<file path="src/rtl/param_down_counter_if.sv">
// param_down_counter_if: load/decrement control and status bundle for param_down_counter
interface param_down_counter_if #(
   parameter int WIDTH = 4
);
   logic             set;
   logic [WIDTH-1:0] load_val;
   logic             dec;
   logic             auto_reload;
   logic [WIDTH-1:0] count;
   logic             nill;
   logic             tc_pulse;
   logic             busy;
   logic             underflow;
   modport master (
      output set, load_val, dec, auto_reload,
      input  count, nill, tc_pulse, busy, underflow
   );
   modport slave (
      input  set, load_val, dec, auto_reload,
      output count, nill, tc_pulse, busy, underflow
   );
endinterface

</file>
<file path="src/rtl/param_down_counter.sv">
// param_down_counter: loadable down counter with auto-reload, tc pulse and sticky underflow; COUNTER_PRESCALE_EN adds a dec prescaler
module param_down_counter #(
   parameter int WIDTH    = 4,
   parameter int PRESCALE = 4
) (
   input  logic                clk,
   input  logic                rst_n,
   param_down_counter_if.slave bus
);
   typedef enum logic [1:0] {IDLE, RUN, DONE} state_t;
   state_t           r_state, w_next;
   logic [WIDTH-1:0] r_count, r_reload;
   logic             r_tc, r_uf, w_run, w_acc, w_last;
   if (WIDTH < 2 || WIDTH > 16 || PRESCALE < 2 || PRESCALE > 256) begin : g_illegal_params
      $error("param_down_counter: WIDTH or PRESCALE out of range");
   end
   assign w_run  = r_state == RUN;
   assign w_last = r_count == WIDTH'(1);
`ifdef COUNTER_PRESCALE_EN
   localparam int PW = $clog2(PRESCALE);
   logic [PW-1:0] r_pre;
   assign w_acc = w_run && bus.dec && !bus.set && r_pre == PW'(PRESCALE - 1);
   // leaving RUN only happens via set or an accepted terminal decrement, both clear it
   always_ff @(posedge clk)
      if (!rst_n || bus.set || w_acc) r_pre <= '0;
      else if (w_run && bus.dec) r_pre <= r_pre + 1'b1;
`else
   assign w_acc = w_run && bus.dec && !bus.set;
`endif
   always_ff @(posedge clk)
      r_state <= !rst_n ? IDLE : w_next;
   always_comb
      w_next = bus.set ? (bus.load_val != '0 ? RUN : DONE)
             : (w_acc && w_last && !bus.auto_reload) ? DONE : r_state;
   always_ff @(posedge clk)
      if (!rst_n) begin
         r_count  <= '0;
         r_reload <= '0;
         r_tc     <= 1'b0;
         r_uf     <= 1'b0;
      end else begin
         r_tc <= w_acc && w_last;
         r_uf <= !bus.set && (r_uf || (bus.dec && !w_run));
         if (bus.set) begin
            r_count  <= bus.load_val;
            r_reload <= bus.load_val;
         end else if (w_acc) r_count <= w_last ? (bus.auto_reload ? r_reload : '0) : r_count - 1'b1;
      end
   always_comb begin
      bus.count     = r_count;
      bus.nill      = !w_run;
      bus.busy      = w_run;
      bus.tc_pulse  = r_tc;
      bus.underflow = r_uf;
   end
endmodule

</file>
<file path="src/flat_wrapper.sv">
// flat-port wrapper written by rule: the top's interface ports become plain ports
module param_down_counter_flat 
#(
   parameter int WIDTH    = 4,
   parameter int PRESCALE = 4
)
  (clk, rst_n, bus_set, bus_load_val, bus_dec, bus_auto_reload, bus_count, bus_nill, bus_tc_pulse, bus_busy, bus_underflow);
  param_down_counter_if #(.WIDTH(WIDTH)) bus_i ();
  input  logic clk;
  input  logic rst_n;
  input wire logic [$bits(bus_i.set)-1:0] bus_set;
  input wire logic [$bits(bus_i.load_val)-1:0] bus_load_val;
  input wire logic [$bits(bus_i.dec)-1:0] bus_dec;
  input wire logic [$bits(bus_i.auto_reload)-1:0] bus_auto_reload;
  output wire logic [$bits(bus_i.count)-1:0] bus_count;
  output wire logic [$bits(bus_i.nill)-1:0] bus_nill;
  output wire logic [$bits(bus_i.tc_pulse)-1:0] bus_tc_pulse;
  output wire logic [$bits(bus_i.busy)-1:0] bus_busy;
  output wire logic [$bits(bus_i.underflow)-1:0] bus_underflow;
  assign bus_i.set = bus_set;
  assign bus_i.load_val = bus_load_val;
  assign bus_i.dec = bus_dec;
  assign bus_i.auto_reload = bus_auto_reload;
  assign bus_count = bus_i.count;
  assign bus_nill = bus_i.nill;
  assign bus_tc_pulse = bus_i.tc_pulse;
  assign bus_busy = bus_i.busy;
  assign bus_underflow = bus_i.underflow;
  param_down_counter #(.WIDTH(WIDTH), .PRESCALE(PRESCALE)) u_core (.clk(clk), .rst_n(rst_n), .bus(bus_i));
endmodule
</file>
<file path="config.mk">
export PLATFORM = ihp-sg13g2
export DESIGN_NAME = param_down_counter_flat
export DESIGN_NICKNAME = d
export VERILOG_FILES = /design/src/rtl/param_down_counter_if.sv /design/src/rtl/param_down_counter.sv /design/src/flat_wrapper.sv
export SDC_FILE = /design/constraint.sdc
export NUM_CORES = 1
export LEC_CHECK = 0
export BUFFER_PORTS_ARGS = -buffer_cell sg13g2_buf_2
export CAP_MARGIN = 0
export CORE_AREA = 18 18 81 84
export DETAILED_ROUTE_END_ITERATION = 7
export DIE_AREA = 0 0 99 102
export PLACE_DENSITY_LB_ADDON = 0.25
export SKIP_LAST_GASP = 1
export SLEW_MARGIN = 10
export SYNTH_ARGS = -nofsm -noshare
export SYNTH_HDL_FRONTEND = slang
export SYNTH_SLANG_ARGS = --single-unit
</file>
<file path="constraint.sdc">
create_clock -name clk -period 1.3 [get_ports clk]
set_clock_uncertainty 0.2 [all_clocks]
set_input_delay 0.13 -clock clk [delete_from_list [all_inputs] [get_ports clk]]
set_output_delay 0.13 -clock clk [all_outputs]
set_load 0.01 [all_outputs]
</file>
==> impl_metrics.env, run 1 <==
export IMPL_vias_per_cell=5.317
export IMPL_seqCellArea_sq_um=587.9
export IMPL_worstPathArrival_ps=1120
export IMPL_reg2regPathDepth=5
export IMPL_fmaxAchievable_mhz=786.1
export IMPL_wl_metal2_um=1252
export IMPL_ant_nets=0
export IMPL_core_sq_um=4010
export IMPL_die_h_um=102
export IMPL_final_cell_count_no_fill=123
export IMPL_vias=654
export IMPL_p_per_area_nw_per_um2=459.2
export IMPL_synth_ff_type="dfrbpq_1"
export IMPL_rows=17
export IMPL_synth_top_area_share_pct=49.32
export IMPL_clk_pin_slew_ps=70
export IMPL_totalWireLength_um=2390
export IMPL_cts_root_buffer="buf_2"
export IMPL_synth_distinct_cells=22
export IMPL_rsz0062_at_grt="no"
export IMPL_taps=0
export IMPL_syn_area_sq_um=1192
export IMPL_remaining_drc_errors=0
export IMPL_synth_compound_area_share_pct=17.96
export IMPL_cpMostUsedCell="dlygate4sd3_1"
export IMPL_multi_input_area_sq_um=546.1
export IMPL_clk_path_buf_depth=2
export IMPL_final_cell_area_sq_um=1646
export IMPL_min_period_over_period_pct=97.86
export IMPL_synthTopCellsByCount="dfrbpq_1, a21oi_1, nor2_1"
export IMPL_final_hold_viol_count=0
export IMPL_nFillCells=269
export IMPL_dp_cells=106
export IMPL_critPathKind="input port to flop"
export IMPL_gr_total_overflow=0
export IMPL_avgSynthCellArea_sq_um=15.28
export IMPL_max_cap_viol_count=0
export IMPL_track_usage_pct=3.661
export IMPL_critPathMaxStageDelay_ps=410
export IMPL_tightest_slew_ps=170.1
export IMPL_outcome="completed"
export IMPL_grtUsagemetal4_pct=0
export IMPL_h_tree_depth=1
export IMPL_dieArea_sq_um=10100
export IMPL_min_path_cells=3
export IMPL_setup_violations=0
export IMPL_synthCells=78
export IMPL_crit_fanout=6
export IMPL_hold_class="input port to flop"
export IMPL_metal3_wirelength_um=1056
export IMPL_drv_slew=0
export IMPL_design_power_total_mw=0.7558
export IMPL_fin_util_pct=41.04
export IMPL_drv_fanout=0
export IMPL_startpoint_type="input port"
export IMPL_cts_sinks=12
export IMPL_grt_pass1_vias=689
export IMPL_gp_congestion=0.4719
export IMPL_p_leak_nw=152.2
export IMPL_metal3_usage_pct=5.611
export IMPL_required_ps=1150
export IMPL_yosys_register_bits=12
export IMPL_detail_route_first_pass_iterations=4
export IMPL_yosysSeqAreaShare_pct=49.32
export IMPL_metal2_usage_pct=9.403
export IMPL_synth_area_leaders="dfrbpq_1, a21oi_1, nor2_1, o21ai_1, nand2_1"
export IMPL_yosys_area_top_type="dfrbpq_1"
export IMPL_grt_pass1_wl_um=4017
export IMPL_cp_cell_sequence="buf_2 -> dlygate4sd3_1 -> a21oi_1 -> dlygate4sd3_1 -> nor2_1"
export IMPL_min_period_ps=1272
export IMPL_cts_tree="done"
export IMPL_place_ws_ps=108.6
export IMPL_clock_latency_ps=170
export IMPL_timing_final_ws_setup_ps=27.84
export IMPL_wl_metal4_um=81
export IMPL_ys_warn_count=1
export IMPL_synth_comb_area_leader="simple AND/OR/NAND/NOR gates"
export IMPL_relSlewSlack_pct=93.22
export IMPL_dp_hpwl_um=1881
export IMPL_synth_xor_area_share_pct=0
export IMPL_port_buffers=16
export IMPL_start_util_pct=29.73
export IMPL_nets=134
export IMPL_antenna_found_initial=0
export IMPL_synthSimpleGateAreaFrac_pct=27.85
export IMPL_critPathSlowestCell="dlygate4sd3_1"
export IMPL_yosys_cell_count_top_type="dfrbpq_1"
export IMPL_diodes=0
export IMPL_area_growth_pct=38.05
export IMPL_endpoint_kind="flop"
export IMPL_ioPinCount=17
export IMPL_drt_iter0_markers=61
export IMPL_grt_max_degree=9
export IMPL_grt_busiest_layer="Metal2"
export IMPL_drive_above_1_share_pct=19.51
export IMPL_place_area_sq_um=1424
export IMPL_muxShareOfSynthArea_pct=0
export IMPL_wire_per_inst_um=19.43
export IMPL_tns_ps=0
export IMPL_fin_hold_ws_ps=13.80
export IMPL_cts_inserted_buffers=3
export IMPL_ir_drop_uv=4544
export IMPL_die_w_um=99
-- path summary, 6_finish.rpt --
path	start	to	slack [ps]
setup reg to reg	u_core.bus.count[1]$_SDFFE_PN0P_	u_core.bus.count[2]$_SDFFE_PN0P_	160
hold reg to reg	u_core.bus.underflow$_SDFF_PN0_	u_core.bus.underflow$_SDFF_PN0_	100
setup / recovery	bus_set	u_core.r_reload[1]$_SDFFE_PN0P_	30
hold / removal	bus_auto_reload	u_core.r_state[1]$_SDFFE_PN0P_	10
-- layout by cell type (no fill, tap or decap), types with 4 or more instances in the layout --
cell,count
a21oi_1,9
buf_1,5
buf_2,21
dfrbpq_1,12
dlygate4sd3_1,10
inv_1,5
nand2_1,7
nand3_1,5
nor2_1,9
nor2b_1,4
o21ai_1,7
tiehi,12
-- timing repair --
| item | CTS | global route |
|---|---|---|
| endpoints found under the setup margin | 0 | 2 |
| hold endpoints to repair | 9 | 0 |
| hold buffers | 10 | 0 |
| setup buffers | 0 | 4 |
| gates resized for setup | 0 | 0 |
-- cells by family (layout without fill, tap and decap cells) --
kind of cell	count (synthesis)	after routing
other	1	12
and+or+nand+nor	36	36
DFF	12	12
AOI/OAI and AO/OA	21	21
buffers and inverters	8	42
-- sequential cells by signal (all words and copies together) (netlist names) --
register and count:
u_core.r_reload 4, u_core.r_state 2, u_core.bus.underflow 1, u_core.bus.tc_pulse 1
u_core.bus.count 4
-- worst max-delay path, delay by kind of cell --
kind | cells | cell delay [ps]
AND/OR/NAND/NOR | 1 | 60
AO/OA/AOI/OAI | 1 | 70
buffers and inverters | 3 | 870
-- per-layer routing --
layer,part of all wire (%),up-vias
Metal2,52,282
Metal4,3.4,0
Metal3,44,11
Metal1,-,361
Metal5,0,-
-- report_power, final --
part           internal (mW)  switching [mW]
combinational         0.0552          0.0531
sequential             0.519          0.0116
clock                 0.0461          0.0703
-- area by class of cell --
cell class              count  area share, %
inverters                   6          2.095
flip-flops and latches     12          35.72
multi-input cells          57          33.19
repair buffers             33          22.05
tie cells                  12          5.292
clock buffers               3          1.654
Note: power is estimated with default switching activity, not from simulation.
==> run 2, diff against run 1 <==
--- a/config.mk
+++ b/config.mk
@@ -8,6 +8,7 @@
 export BUFFER_PORTS_ARGS = -buffer_cell sg13g2_buf_2
 export CAP_MARGIN = 0
 export CORE_AREA = 18 18 81 84
+export CTS_CLUSTER_DIAMETER = 50
 export DETAILED_ROUTE_END_ITERATION = 7
 export DIE_AREA = 0 0 99 102
 export PLACE_DENSITY_LB_ADDON = 0.25
==> constraint.sdc (replaced) <==
create_clock -name clk -period 1.5 [get_ports clk]
set_clock_uncertainty 0.2 [all_clocks]
set_input_delay 0.15 -clock clk [delete_from_list [all_inputs] [get_ports clk]]
set_output_delay 0.15 -clock clk [all_outputs]
set_load 0.01 [all_outputs]
==> impl_metrics.env, run 2 (synthesis results as in run 1) <==
export IMPL_layout_common_cells="buf_2, dfrbpq_1, tiehi"
export IMPL_drive_above_1_share_pct=18.80
export IMPL_totalWireLength_um=2403
export IMPL_final_hold_viol_count=0
export IMPL_critPathSlowestCell="dlygate4sd3_1"
export IMPL_gr_total_overflow=0
export IMPL_min_path_cells=3
export IMPL_min_period_ps=1290
export IMPL_setup_violations=0
export IMPL_crit_start="bus_dec"
export IMPL_relSlewSlack_pct=93.21
export IMPL_clk_path_buf_depth=2
export IMPL_ant_nets=0
export IMPL_critPathMaxStageDelay_ps=360
export IMPL_seqCellArea_sq_um=587.9
export IMPL_clk_pin_slew_ps=70
export IMPL_crit_end="u_core.bus.count[1]$_SDFFE_PN0P_"
export IMPL_ir_drop_uv=2170
export IMPL_drv_slew=0
export IMPL_startpoint_type="input port"
export IMPL_cts_tree="done"
export IMPL_grt_max_degree=9
export IMPL_vias=648
export IMPL_rsz0062_at_grt="no"
export IMPL_grt_pass1_vias=668
export IMPL_multi_input_area_sq_um=546.1
export IMPL_hold_class="input port to flop"
export IMPL_min_period_over_period_pct=86.01
export IMPL_clock_latency_ps=170
export IMPL_outcome="completed"
export IMPL_required_ps=1320
export IMPL_port_buffers=16
export IMPL_drv_fanout=0
export IMPL_detail_route_first_pass_iterations=4
export IMPL_drt_iter0_markers=33
export IMPL_final_common_cell="buf_2"
export IMPL_cts_inserted_buffers=3
export IMPL_nFillCells=267
export IMPL_worstPathArrival_ps=1110
export IMPL_endpoint_kind="flop"
export IMPL_cp_cell_sequence="dlygate4sd3_1 -> buf_2 -> nand3b_1 -> buf_1 -> nor2_1 -> a21o_1 -> a221oi_1"
export IMPL_cts_root_buffer="buf_2"
export IMPL_rows=17
export IMPL_vias_per_cell=5.538
export IMPL_h_tree_depth=1
export IMPL_grt_pass1_wl_um=3967
export IMPL_wire_per_inst_um=20.54
export IMPL_p_leak_nw=156.9
export IMPL_fin_hold_ws_ps=5.659
export IMPL_dieArea_sq_um=10100
export IMPL_tightest_slew_ps=170.2
export IMPL_track_usage_pct=3.598
export IMPL_ioPinCount=17
export IMPL_critPathKind="input port to flop"
export IMPL_start_util_pct=29.73
export IMPL_reg2reg_from="u_core.bus.count[1]$_SDFFE_PN0P_"
export IMPL_area_growth_pct=31.81
export IMPL_diodes=0
export IMPL_dp_hpwl_um=1943
export IMPL_cts_sinks=12
export IMPL_place_area_sq_um=1430
export IMPL_antenna_found_initial=0
export IMPL_fmaxAchievable_mhz=775.1
export IMPL_timing_rr_end="u_core.bus.count[2]$_SDFFE_PN0P_"
export IMPL_core_sq_um=4010
export IMPL_max_cap_viol_count=0
export IMPL_ff2ff_setup_slack_ps=310
export IMPL_die_h_um=102
export IMPL_cts_resized=0
export IMPL_final_cell_area_sq_um=1571
export IMPL_crit_fanout=5
export IMPL_p_per_area_nw_per_um2=414.0
export IMPL_remaining_drc_errors=0
export IMPL_nets=128
export IMPL_die_w_um=99
export IMPL_taps=0
export IMPL_tns_ps=0
export IMPL_reg2regPathDepth=4
export IMPL_gp_congestion=0.4607
-- run 2: layout make-up --
type	count	area share, %
Timing Repair Buffer	27	18.36
Clock buffer	3	1.732
Tie cell	12	5.543
Multi-Input combinational cell	57	34.76
Inverter	6	2.194
Sequential cell	12	37.41
-- run 2: critical path, delay by kind of cell --
family / cells / cell delay, ps
AND/OR/NAND/NOR: 2 / 120
AO/OA/AOI/OAI: 2 / 260
buffers and inverters: 3 / 590
-- run 2: stage by stage --
step / setup slack, ps / util [%] / total power [mW] / instances
after floorplan: 460.3 / - / 0.5103 / 89
after global placement: 326.6 / 35.66 / 0.5430 / 107
after detailed placement: 319.4 / 35.66 / 0.5434 / 107
after CTS: 229.6 / 39.19 / 0.6561 / 117
after global routing: 157.9 / 39.19 / 0.6813 / 117
final: 209.9 / 39.19 / 0.6506 / 117
-- run 2: how the worst min path moves through the flow --
stage	from	endpoint	slack, ps
floorplan	rst_n	u_core.bus.count[0]$_SDFFE_PN0P_	40
global placement	u_core.bus.underflow$_SDFF_PN0_	u_core.bus.underflow$_SDFF_PN0_	70
detailed placement	u_core.bus.underflow$_SDFF_PN0_	u_core.bus.underflow$_SDFF_PN0_	80
CTS	bus_load_val[2]	u_core.r_reload[2]$_SDFFE_PN0P_	0.8
global route	bus_load_val[2]	u_core.r_reload[2]$_SDFFE_PN0P_	20
finish	bus_load_val[2]	u_core.r_reload[2]$_SDFFE_PN0P_	6
-- run 2: layer usage --
layer / track usage, % / routed length, um
Metal5: 0 / 0
Metal4: 0 / 95
Metal3: 5.611 / 1073
Metal2: 9.121 / 1234
-- run 2: power by group --
part | internal, mW | switching (mW)
sequential | 0.449 | 0.0109
clock | 0.0401 | 0.0641
combinational | 0.0411 | 0.0448
total | 0.531 | 0.120
-- run 2: repair_timing --
item / 4_1_cts / 5_1_grt
hold endpoints to repair: 8 / 0
setup buffers: 0 / 0
hold buffers: 7 / 0
==> run 3, diff against run 2 <==
--- a/config.mk
+++ b/config.mk
@@ -11,7 +11,7 @@
 export CTS_CLUSTER_DIAMETER = 50
 export DETAILED_ROUTE_END_ITERATION = 7
 export DIE_AREA = 0 0 99 102
-export PLACE_DENSITY_LB_ADDON = 0.25
+export PLACE_DENSITY = 0.49
 export SKIP_LAST_GASP = 1
 export SLEW_MARGIN = 10
 export SYNTH_ARGS = -nofsm -noshare
==> impl_metrics.env, run 3 (synthesis results as in run 1) <==
export IMPL_cts_hold_buf=7
export IMPL_h_tree_depth=1
export IMPL_min_period_over_period_pct=84.56
export IMPL_antenna_found_initial=0
export IMPL_p_per_area_nw_per_um2=415.4
export IMPL_critPathKind="input port to flop"
export IMPL_clk_path_buf_depth=2
export IMPL_fmaxAchievable_mhz=788.4
export IMPL_metal2_usage_pct=9.638
export IMPL_startpoint_type="input port"
export IMPL_gp_congestion=0.4747
export IMPL_grt_pass1_vias=683
export IMPL_core_sq_um=4010
export IMPL_cpMostUsedCell="dlygate4sd3_1"
export IMPL_port_buffers=16
export IMPL_cts_resized=0
export IMPL_rsz0062_at_grt="no"
export IMPL_fin_hold_ws_ps=16.57
export IMPL_endpoint_kind="flop"
export IMPL_metal3_usage_pct=5.686
export IMPL_totalWireLength_um=2524
export IMPL_cts_inserted_buffers=3
export IMPL_rows=17
export IMPL_taps=0
export IMPL_layout_common_cells="buf_2, dfrbpq_1, tiehi"
export IMPL_clk_pin_slew_ps=70
export IMPL_min_path_cells=3
export IMPL_ir_drop_uv=2279
export IMPL_grt_busiest_layer="Metal2"
export IMPL_internal_power_mw=0.5302
export IMPL_drt_iter0_markers=49
export IMPL_seqCellArea_sq_um=587.9
export IMPL_drv_fanout=0
export IMPL_diodes=0
export IMPL_ant_nets=0
export IMPL_cts_sinks=12
export IMPL_grt_max_degree=9
export IMPL_p_leak_nw=156.1
export IMPL_clock_latency_ps=170
export IMPL_die_h_um=102
export IMPL_final_hold_viol_count=0
export IMPL_hold_class="input port to flop"
export IMPL_pwr_share_seq_pct=70.5
export IMPL_post_cts_setup_buffers=0
export IMPL_die_w_um=99
export IMPL_drv_slew=0
export IMPL_area_growth_pct=31.81
export IMPL_required_ps=1350
export IMPL_track_usage_pct=3.734
export IMPL_outcome="completed"
export IMPL_start_util_pct=29.73
export IMPL_reg2regPathDepth=4
export IMPL_gr_total_overflow=0
export IMPL_nFillCells=272
export IMPL_power_frac_comb_pct=13.2
export IMPL_ioPinCount=17
export IMPL_worstPathArrival_ps=1110
export IMPL_final_common_cell="buf_2"
export IMPL_cts_tree="done"
export IMPL_fin_util_pct=39.19
export IMPL_p_switching_mw=0.1223
export IMPL_relSlewSlack_pct=93.36
export IMPL_grt_pass1_wl_um=4125
export IMPL_setup_violations=0
export IMPL_sw_frac_of_total_pct=18.74
export IMPL_metal3_wirelength_um=1135
export IMPL_multi_input_area_sq_um=546.1
export IMPL_design_power_total_mw=0.6527
export IMPL_wl_metal4_um=31
export IMPL_max_cap_viol_count=0
export IMPL_tightest_slew_ps=166.4
export IMPL_vias_per_cell=5.316
export IMPL_grtUsagemetal4_pct=0
export IMPL_cts_root_buffer="buf_2"
export IMPL_clockPowerShare_pct=16.3
export IMPL_cp_cell_sequence="dlygate4sd3_1 -> buf_2 -> nand3_1 -> dlygate4sd3_1 -> o21ai_1"
export IMPL_wire_per_inst_um=21.57
export IMPL_ff2ff_setup_slack_ps=360
export IMPL_dp_hpwl_um=1983
export IMPL_critPathMaxStageDelay_ps=400
export IMPL_critPathSlowestCell="dlygate4sd3_1"
export IMPL_detail_route_first_pass_iterations=4
export IMPL_crit_fanout=5
export IMPL_remaining_drc_errors=0
export IMPL_wl_metal2_um=1357
export IMPL_tns_ps=0
export IMPL_dieArea_sq_um=10100
export IMPL_nets=128
export IMPL_min_period_ps=1268
export IMPL_vias=622
export IMPL_drive_above_1_share_pct=18.80
## run 3: cell counts in the layout (fill, tap and decap cells not counted)
Identical to the previous run, type by type.
## run 3: layout make-up
cell class                 count  area share, %
clock buffer                   3          1.732
multi-input combinational     57          34.76
tie                           12          5.543
inverter                       6          2.194
timing repair buffer          27          18.36
sequential                    12          37.41
## run 3: worst max-delay path: cells and delay by family
kind	cells	cell delay [ps]
AO/OA/AOI/OAI	1	40
buffers and inverters	3	840
AND/OR/NAND/NOR	1	80
## run 3: power by group through the flow
stage	logic [mW]	registers [mW]	clock network [mW]
after CTS	0.0862	0.460	0.111
after detailed placement	0.0756	0.469	0
after global routing	0.0976	0.460	0.123
after global placement	0.0762	0.468	0
final	0.0862	0.460	0.106
after floorplan	0.0433	0.467	0
## run 3: metrics by stage
step           setup WS, ps  std cells  cell area (sq um)
2_1_floorplan         460.3         89               1272
3_3_place_gp          413.4        107               1430
3_5_place_dp          375.6        107               1430
4_1_cts               240.0        117               1571
5_1_grt               161.0        117               1571
6_report              231.6        117               1571
## run 3: routing by layer
metal	share of wire (%)	vias up
Metal2	54	268
Metal1	-	348
Metal4	1.2	0
Metal5	0	-
Metal3	45	6
## run 3: final timing paths
| check | start | end |
|---|---|---|
| max | rst_n | u_core.bus.count[3]$_SDFFE_PN0P_ |
| min | bus_load_val[2] | u_core.r_reload[2]$_SDFFE_PN0P_ |
| max reg2reg | u_core.r_state[1]$_SDFFE_PN0P_ | u_core.bus.underflow$_SDFF_PN0_ |
| min reg2reg | u_core.r_reload[2]$_SDFFE_PN0P_ | u_core.r_reload[2]$_SDFFE_PN0P_ |
